--- config.mk ---
export PLATFORM = ihp-sg13g2
export DESIGN_NAME = obuf_port_arbiter_flat
export DESIGN_NICKNAME = d
export VERILOG_FILES = /design/src/rtl/obuf_port_arbiter_pkg.sv /design/src/rtl/obuf_port_arbiter_if.sv /design/src/rtl/obuf_port_arbiter_rr_arb2.sv /design/src/rtl/obuf_port_arbiter.sv /design/src/flat_wrapper.sv
export SDC_FILE = /design/constraint.sdc
export NUM_CORES = 1
export LEC_CHECK = 0
export BUFFER_PORTS_ARGS = -buffer_cell sg13g2_buf_2
export CAP_MARGIN = 20
export CELL_PAD_IN_SITES_DETAIL_PLACEMENT = 0
export CELL_PAD_IN_SITES_GLOBAL_PLACEMENT = 2
export CORE_ASPECT_RATIO = 0.75
export CORE_MARGIN = 25
export CORE_UTILIZATION = 26
export DETAILED_ROUTE_END_ITERATION = 8
export PLACE_DENSITY_LB_ADDON = 0.25
export SLEW_MARGIN = 20
export SYNTH_ARGS = -nofsm -noshare
export SYNTH_HDL_FRONTEND = slang
export SYNTH_SLANG_ARGS = --single-unit
--- constraint.sdc ---
create_clock -name clk -period 1.05 [get_ports clk]
set_input_delay 0.0525 -clock clk [delete_from_list [all_inputs] [get_ports clk]]
set_output_delay 0.0525 -clock clk [all_outputs]
set_load 0.01 [all_outputs]
--- src/rtl/obuf_port_arbiter_pkg.sv ---
// Shared types and default sizes for the output-BRAM port arbiter.
package obuf_arb_pkg;

  localparam int DEF_ADDR_W = 10;
  localparam int DEF_DATA_W = 16;
  localparam int DEF_DEPTH  = 1024;

  typedef enum logic [0:0] {
    ARB   = 1'b0,
    CLEAR = 1'b1
  } arb_state_e;

  typedef enum logic [1:0] {
    SEL_NONE = 2'd0,
    SEL_ACC  = 2'd1,
    SEL_RD   = 2'd2,
    SEL_CLR  = 2'd3
  } grant_sel_e;

  // True when the address being issued is the final word of the sweep.
  function automatic logic sweep_last(input logic [31:0] cnt, input int depth);
    return (cnt == 32'(depth - 1));
  endfunction

endpackage

--- src/rtl/obuf_port_arbiter_if.sv ---
// Request/grant and BRAM-port bundle between the requesters, the arbiter and the BRAM.
interface obuf_port_arbiter_if
  import obuf_arb_pkg::*;
#(
  parameter int ADDR_W = DEF_ADDR_W,
  parameter int DATA_W = DEF_DATA_W
);

  logic              clear_req;
  logic              clear_busy;
  logic              clear_done;
  logic              acc_req;
  logic [ADDR_W-1:0] acc_addr;
  logic [DATA_W-1:0] acc_wdata;
  logic              acc_gnt;
  logic              rd_req;
  logic [ADDR_W-1:0] rd_addr;
  logic              rd_gnt;
  logic              rd_valid;
  logic [DATA_W-1:0] rd_data;
  logic              bram_en;
  logic              bram_we;
  logic [ADDR_W-1:0] bram_addr;
  logic [DATA_W-1:0] bram_din;
  logic [DATA_W-1:0] bram_dout;

  modport master (
    output clear_req, acc_req, acc_addr, acc_wdata, rd_req, rd_addr, bram_dout,
    input  clear_busy, clear_done, acc_gnt, rd_gnt, rd_valid, rd_data,
           bram_en, bram_we, bram_addr, bram_din
  );

  modport slave (
    input  clear_req, acc_req, acc_addr, acc_wdata, rd_req, rd_addr, bram_dout,
    output clear_busy, clear_done, acc_gnt, rd_gnt, rd_valid, rd_data,
           bram_en, bram_we, bram_addr, bram_din
  );

endinterface

--- src/rtl/obuf_port_arbiter_rr_arb2.sv ---
// Two-requester round-robin arbiter; the requester that lost the last contested cycle goes first.
module obuf_rr_arb2 (
  input  logic clk,
  input  logic rst,
  input  logic en,
  input  logic req_a,
  input  logic req_b,
  output logic gnt_a,
  output logic gnt_b
);

  logic last_b_r;

  // Grant decode; a contested cycle goes to whoever did not win the previous one.
  always_comb begin
    gnt_a = 1'b0;
    gnt_b = 1'b0;
    if (en) begin
      if (req_a && req_b) begin
        gnt_a = last_b_r;
        gnt_b = ~last_b_r;
      end else begin
        gnt_a = req_a;
        gnt_b = req_b;
      end
    end else begin
      gnt_a = 1'b0;
      gnt_b = 1'b0;
    end
  end

  // Last-winner register, reset as if b had just won so that a wins first.
  always_ff @(posedge clk) begin
    if (rst) begin
      last_b_r <= 1'b1;
    end else if (en && req_a && req_b) begin
      last_b_r <= gnt_b;
    end else begin
      last_b_r <= last_b_r;
    end
  end

endmodule

--- src/rtl/obuf_port_arbiter.sv ---
// Shares the output-BRAM port among clear sweep, accumulator writes and readout.
// Define OBUF_ARB_RR_EN for round-robin acc/rd arbitration; otherwise acc has fixed priority.
module obuf_port_arbiter
  import obuf_arb_pkg::*;
#(
  parameter int ADDR_W = DEF_ADDR_W,
  parameter int DATA_W = DEF_DATA_W,
  parameter int DEPTH  = DEF_DEPTH
) (
  input logic                clk,
  input logic                rst,
  obuf_port_arbiter_if.slave bus
);

  localparam int CNT_W = ADDR_W + 1;

  arb_state_e        state_r;
  logic [CNT_W-1:0]  cnt_r;
  logic              clear_q_r;
  logic              clear_busy_r;
  logic              clear_done_r;
  logic              rd_v1_r;
  logic              rd_valid_r;
  logic              bram_en_r;
  logic              bram_we_r;
  logic [ADDR_W-1:0] bram_addr_r;
  logic [DATA_W-1:0] bram_din_r;

  logic              clear_rise_s;
  logic              arb_en_s;
  logic [CNT_W-1:0]  issue_s;
  logic              last_s;
  logic              acc_win_s;
  logic              rd_win_s;
  grant_sel_e        sel_s;

  assign clear_rise_s = bus.clear_req & ~clear_q_r;
  assign arb_en_s     = (state_r == ARB) && !bus.clear_req;

  // Address issued this sweep cycle; a fresh request during a sweep restarts at word 0.
  always_comb begin
    issue_s = cnt_r;
    if (clear_rise_s) begin
      issue_s = '0;
    end else begin
      issue_s = cnt_r;
    end
  end

  assign last_s = sweep_last(32'(issue_s), DEPTH);

`ifdef OBUF_ARB_RR_EN
  obuf_rr_arb2 u_rr_arb2 (
    .clk   (clk),
    .rst   (rst),
    .en    (arb_en_s),
    .req_a (bus.acc_req),
    .req_b (bus.rd_req),
    .gnt_a (acc_win_s),
    .gnt_b (rd_win_s)
  );
`else
  // Fixed priority: accumulator write-back beats readout.
  always_comb begin
    acc_win_s = 1'b0;
    rd_win_s  = 1'b0;
    if (arb_en_s) begin
      acc_win_s = bus.acc_req;
      rd_win_s  = bus.rd_req & ~bus.acc_req;
    end else begin
      acc_win_s = 1'b0;
      rd_win_s  = 1'b0;
    end
  end
`endif

  // Port owner for this cycle; the sweep owns the port outright.
  always_comb begin
    sel_s = SEL_NONE;
    if (state_r == CLEAR) begin
      sel_s = SEL_CLR;
    end else if (acc_win_s) begin
      sel_s = SEL_ACC;
    end else if (rd_win_s) begin
      sel_s = SEL_RD;
    end else begin
      sel_s = SEL_NONE;
    end
  end

  // Sequencer: idle arbitration versus zero-fill sweep.
  always_ff @(posedge clk) begin
    if (rst) begin
      state_r      <= ARB;
      cnt_r        <= '0;
      clear_q_r    <= 1'b0;
      clear_busy_r <= 1'b0;
      clear_done_r <= 1'b0;
    end else begin
      clear_q_r    <= bus.clear_req;
      clear_done_r <= 1'b0;
      case (state_r)
        ARB: begin
          cnt_r <= '0;
          if (clear_rise_s) begin
            state_r      <= CLEAR;
            clear_busy_r <= 1'b1;
          end else begin
            state_r      <= ARB;
            clear_busy_r <= 1'b0;
          end
        end
        CLEAR: begin
          if (last_s) begin
            state_r      <= ARB;
            cnt_r        <= '0;
            clear_busy_r <= 1'b0;
            clear_done_r <= 1'b1;
          end else begin
            state_r      <= CLEAR;
            cnt_r        <= issue_s + CNT_W'(1);
            clear_busy_r <= 1'b1;
          end
        end
        default: begin
          state_r      <= ARB;
          cnt_r        <= '0;
          clear_busy_r <= 1'b0;
        end
      endcase
    end
  end

  // Registered BRAM port: the winner of cycle N drives the BRAM in cycle N+1.
  always_ff @(posedge clk) begin
    if (rst) begin
      bram_en_r   <= 1'b0;
      bram_we_r   <= 1'b0;
      bram_addr_r <= '0;
      bram_din_r  <= '0;
    end else begin
      case (sel_s)
        SEL_CLR: begin
          bram_en_r   <= 1'b1;
          bram_we_r   <= 1'b1;
          bram_addr_r <= issue_s[ADDR_W-1:0];
          bram_din_r  <= '0;
        end
        SEL_ACC: begin
          bram_en_r   <= 1'b1;
          bram_we_r   <= 1'b1;
          bram_addr_r <= bus.acc_addr;
          bram_din_r  <= bus.acc_wdata;
        end
        SEL_RD: begin
          bram_en_r   <= 1'b1;
          bram_we_r   <= 1'b0;
          bram_addr_r <= bus.rd_addr;
          bram_din_r  <= '0;
        end
        default: begin
          bram_en_r   <= 1'b0;
          bram_we_r   <= 1'b0;
          bram_addr_r <= '0;
          bram_din_r  <= '0;
        end
      endcase
    end
  end

  // Read-valid pipeline tracking the port register plus BRAM latency; only reset flushes it.
  always_ff @(posedge clk) begin
    if (rst) begin
      rd_v1_r    <= 1'b0;
      rd_valid_r <= 1'b0;
    end else begin
      rd_v1_r    <= (sel_s == SEL_RD);
      rd_valid_r <= rd_v1_r;
    end
  end

  assign bus.acc_gnt    = acc_win_s;
  assign bus.rd_gnt     = rd_win_s;
  assign bus.clear_busy = clear_busy_r;
  assign bus.clear_done = clear_done_r;
  assign bus.rd_valid   = rd_valid_r;
  assign bus.rd_data    = rd_valid_r ? bus.bram_dout : '0;
  assign bus.bram_en    = bram_en_r;
  assign bus.bram_we    = bram_we_r;
  assign bus.bram_addr  = bram_addr_r;
  assign bus.bram_din   = bram_din_r;

endmodule

--- src/flat_wrapper.sv ---
// flat-port wrapper written by rule: the top's interface ports become plain ports
module obuf_port_arbiter_flat import obuf_arb_pkg::*;
#(
  parameter int ADDR_W = DEF_ADDR_W,
  parameter int DATA_W = DEF_DATA_W,
  parameter int DEPTH  = DEF_DEPTH
)
  (clk, rst, bus_clear_req, bus_acc_req, bus_acc_addr, bus_acc_wdata, bus_rd_req, bus_rd_addr, bus_bram_dout, bus_clear_busy, bus_clear_done, bus_acc_gnt, bus_rd_gnt, bus_rd_valid, bus_rd_data, bus_bram_en, bus_bram_we, bus_bram_addr, bus_bram_din);
  obuf_port_arbiter_if #(.ADDR_W(ADDR_W), .DATA_W(DATA_W)) bus_i ();
  input logic clk;
  input logic rst;
  input wire logic [$bits(bus_i.clear_req)-1:0] bus_clear_req;
  input wire logic [$bits(bus_i.acc_req)-1:0] bus_acc_req;
  input wire logic [$bits(bus_i.acc_addr)-1:0] bus_acc_addr;
  input wire logic [$bits(bus_i.acc_wdata)-1:0] bus_acc_wdata;
  input wire logic [$bits(bus_i.rd_req)-1:0] bus_rd_req;
  input wire logic [$bits(bus_i.rd_addr)-1:0] bus_rd_addr;
  input wire logic [$bits(bus_i.bram_dout)-1:0] bus_bram_dout;
  output wire logic [$bits(bus_i.clear_busy)-1:0] bus_clear_busy;
  output wire logic [$bits(bus_i.clear_done)-1:0] bus_clear_done;
  output wire logic [$bits(bus_i.acc_gnt)-1:0] bus_acc_gnt;
  output wire logic [$bits(bus_i.rd_gnt)-1:0] bus_rd_gnt;
  output wire logic [$bits(bus_i.rd_valid)-1:0] bus_rd_valid;
  output wire logic [$bits(bus_i.rd_data)-1:0] bus_rd_data;
  output wire logic [$bits(bus_i.bram_en)-1:0] bus_bram_en;
  output wire logic [$bits(bus_i.bram_we)-1:0] bus_bram_we;
  output wire logic [$bits(bus_i.bram_addr)-1:0] bus_bram_addr;
  output wire logic [$bits(bus_i.bram_din)-1:0] bus_bram_din;
  assign bus_i.clear_req = bus_clear_req;
  assign bus_i.acc_req = bus_acc_req;
  assign bus_i.acc_addr = bus_acc_addr;
  assign bus_i.acc_wdata = bus_acc_wdata;
  assign bus_i.rd_req = bus_rd_req;
  assign bus_i.rd_addr = bus_rd_addr;
  assign bus_i.bram_dout = bus_bram_dout;
  assign bus_clear_busy = bus_i.clear_busy;
  assign bus_clear_done = bus_i.clear_done;
  assign bus_acc_gnt = bus_i.acc_gnt;
  assign bus_rd_gnt = bus_i.rd_gnt;
  assign bus_rd_valid = bus_i.rd_valid;
  assign bus_rd_data = bus_i.rd_data;
  assign bus_bram_en = bus_i.bram_en;
  assign bus_bram_we = bus_i.bram_we;
  assign bus_bram_addr = bus_i.bram_addr;
  assign bus_bram_din = bus_i.bram_din;
  obuf_port_arbiter #(.ADDR_W(ADDR_W), .DATA_W(DATA_W), .DEPTH(DEPTH)) u_core (.clk(clk), .rst(rst), .bus(bus_i));
endmodule
==> flow_summary.toml <==
[drt]
dr.pass1.iters = 4
viasPerCell = 4.45
routed_wl_um = 8950
drc = 0
drt_iter0_markers = 72
via_count = 1615
wl_metal2_um = 4500
metal4_wirelength_um = 41
avgRoutedWirePerCell_um = 24.7
wl_metal3_um = 4410
postRouteAntennaNets = 0

[timing]
holdWs_ns = 0.0470
rsz0062_at_grt = "false"
setup_viol = 0
tightestPinTransition_ns = 0.186
period_share_pct = 93.7
finalHoldViolations = 0
drv_fanout = 0
fmax_mhz = 1020
fin_crit_ns = 0.984
finalMaxSlewViolations = 0
fin_skew_ns = 0.00309
slew_headroom_pct = 92.6
fin_tns_setup_ns = 0

[worst_setup_path]
reg2reg_depth = 5
crit_fanout = 5
critPathBufInv = 1
reg2reg_from = "u_core.cnt_r[2]$_SDFF_PP0_"
r2r-end = "u_core.cnt_r[6]$_SDFF_PP0_"
worstSetupStartpointType = "flip-flop"
critPathMaxStageDelay_ns = 0.22
slowest_stage = "dfrbpq_1"
r2r_slack_ns = 0.07
crit_family = "simple AND/OR/NAND/NOR gates"
critPathArrivalTime_ns = 1.09
worstPathRequired_ns = 1.16
worstSetupPathType = "reg -> reg"
crit_chain = "and4_1 -> buf_2 -> nand4_1 -> xor2_1 -> nor2_1"
end_kind = "flip-flop"

[synthesis]
netlist_area_mm2 = 0.00334
yosys_warnings = 1
synthCells = 172
synth_seq_area_share_pct = 64.5
yosysTopAreaCell = "dfrbpq_1"
ys_seq_elements = 44
yosysUniqueCellTypes = 22
synth.area.top_cells = "dfrbpq_1 65%, and2_1 9.5%, a21oi_1 3.5%, nand2_1 3.5%, a22oi_1 3.2%"
synth.top_cell.area_share_pct = 64.5
synth.avg_cell_area_um2 = 19.4

[clock_network]
cts_root_buf = "buf_4"
post-cts-setup-buffer-count = 0
cts.clk_slew.worst_paths_ns = 0.05
cts_buffer_depth = 2
clock_sinks = 44
cts_made_buffers = 9
tritoncts = "done"
cts-htree-levels = 3
clk_latency_ns = 0.23

[final_layout]
syn_to_final_growth_pct = 53.6
nets = 418
diodes = 0
layout-drive-gt1-share_pct = 33.3
layout_commonest_cell = "buf_2"
nFillCells = 779
layout_common_cells = "110 x buf_2, 44 x dfrbpq_1, 44 x tiehi"

[floorplanning]
dieArea_mm2 = 0.0268
num_rows = 25
initial_core_util_pct = 27.2
ios = 106
n_tap_cell = 0
die_w_um = 181
core_mm2 = 0.0123
chipHeight_um = 148

[grt]
grt_max_degree = 9
antenna_found_initial = 0
overflow = 0
grt_pass1_wl_um = 13000
grt_pass1_vias = 1796
grt_use_total_pct = 4.56

[min_path]
min_from = "bus_rd_addr[0]"
worstHoldPathCells = 3
hp-class = "in -> reg"
hold_end = "u_core.bus.bram_addr[0]$_SDFF_PP0_"

[outcome]
status = "finished clean"

[run]
cap_violations = 0

[power]
p_leak_nw = 472
peakVddDrop_mv = 14.7
power.density_mw_per_mm2 = 634

[placement]
gp_congestion = 0.598
portBuffers = 105
dp_hpwl_um = 7430
-- Yosys cell counts --
master	number
nor2_1	14
dfrbpq_1	44
nor3_1	2
nand2_1	16
xnor2_1	3
tiehi	1
and4_1	2
a21oi_1	13
o21ai_1	1
a22oi_1	10
buf_8	1
nand3_1	1
and2_1	35
nand2b_1	3
and3_2	1
inv_1	4
nand4_1	2
a21o_1	1
nor2b_1	5
xor2_1	6
buf_1	6
nand3b_1	1
-- tightest hold or removal path, cell delays in order --
cell and delay (ns):
buf_2 0.06, a22oi_1 0.06, a21oi_1 0.07
-- logic make-up after synthesis --
logic type | count (synthesis) | synth area share, %
AO/OA/AOI/OAI | 25 | 7.43
buffers and inverters | 11 | 2.66
AND/OR/NAND/NOR | 82 | 21.3
XOR/XNOR | 9 | 3.91
other | 1 | 0.217
flip-flops | 44 | 64.5
-- power by group --
| group | total [mW] | switching (mW) | internal (mW) |
|---|---|---|---|
| combinational | 0.248 | 0.108 | 0.140 |
| clock | 0.698 | 0.372 | 0.326 |
| sequential | 2.31 | 0.00584 | 2.31 |
-- per-layer routing --
metal / part of all wire [%] / track usage (%) / vias up
Metal5: 0 / 0 / -
Metal4: 0.46 / 0 / 0
Metal3: 49 / 8.00 / 6
Metal2: 50 / 10.5 / 673
Metal1: - / - / 936
-- flip-flops by register name, indices dropped and copies added (netlist names) --
name,cells
u_core.bus.bram_addr,10
u_core.bus.bram_din,16
u_core.bus.bram_en,1
u_core.bus.rd_valid,1
u_core.bus.bram_we,1
u_core.state_r,1
u_core.rd_v1_r,1
u_core.cnt_r,11
u_core.clear_q_r,1
u_core.bus.clear_done,1
-- layout make-up --
class	instances	area [um2]	area share [%]
Inverter	4	23.6	0.459
Timing Repair Buffer	142	1390	27.1
Clock inverter	4	21.8	0.424
Sequential cell	44	2160	42.0
Multi-Input combinational cell	116	1090	21.2
Tie cell	44	319	6.22
Clock buffer	9	131	2.54
-- worst max-delay path by stage --
| stage | startpoint | end | slack (ns) | depth (start not counted) |
|---|---|---|---|---|
| 2_1_floorplan | u_core.cnt_r[1]$_SDFF_PP0_ | u_core.cnt_r[1]$_SDFF_PP0_ | 0.01 | 5 |
| 4_1_cts | u_core.state_r$_SDFF_PP0_ | u_core.bus.bram_addr[7]$_SDFF_PP0_ | 0.03 | 6 |
| 3_3_place_gp | u_core.state_r$_SDFF_PP0_ | u_core.bus.bram_addr[6]$_SDFF_PP0_ | 0.06 | 6 |
| 3_5_place_dp | u_core.state_r$_SDFF_PP0_ | u_core.bus.bram_addr[6]$_SDFF_PP0_ | 0.06 | 6 |
| 5_1_grt | u_core.state_r$_SDFF_PP0_ | u_core.bus.bram_addr[1]$_SDFF_PP0_ | 0.008 | 6 |
| 6_report | u_core.cnt_r[2]$_SDFF_PP0_ | u_core.cnt_r[6]$_SDFF_PP0_ | 0.07 | 5 |
-- per-stage QoR --
stage | utilization [%] | instance area (um2) | total power [mW] | setup WS (ns) | std cells
after floorplan | - | 3650 | 2.42 | 0.0124 | 215
after global routing | 41.8 | 5130 | 3.40 | 0.00798 | 363
after detailed placement | 38.1 | 4680 | 2.55 | 0.0574 | 332
after global placement | 38.1 | 4680 | 2.55 | 0.0592 | 332
after CTS | 41.7 | 5130 | 3.31 | 0.0337 | 363
final | 41.8 | 5130 | 3.26 | 0.0660 | 363
-- repair_timing --
item / in CTS / in global routing
hold buffers: 18 / 0
setup endpoints to repair: 0 / 6
resized for setup: 0 / 3
hold endpoints to repair: 20 / 0
Power figures use the tool's default switching activity.
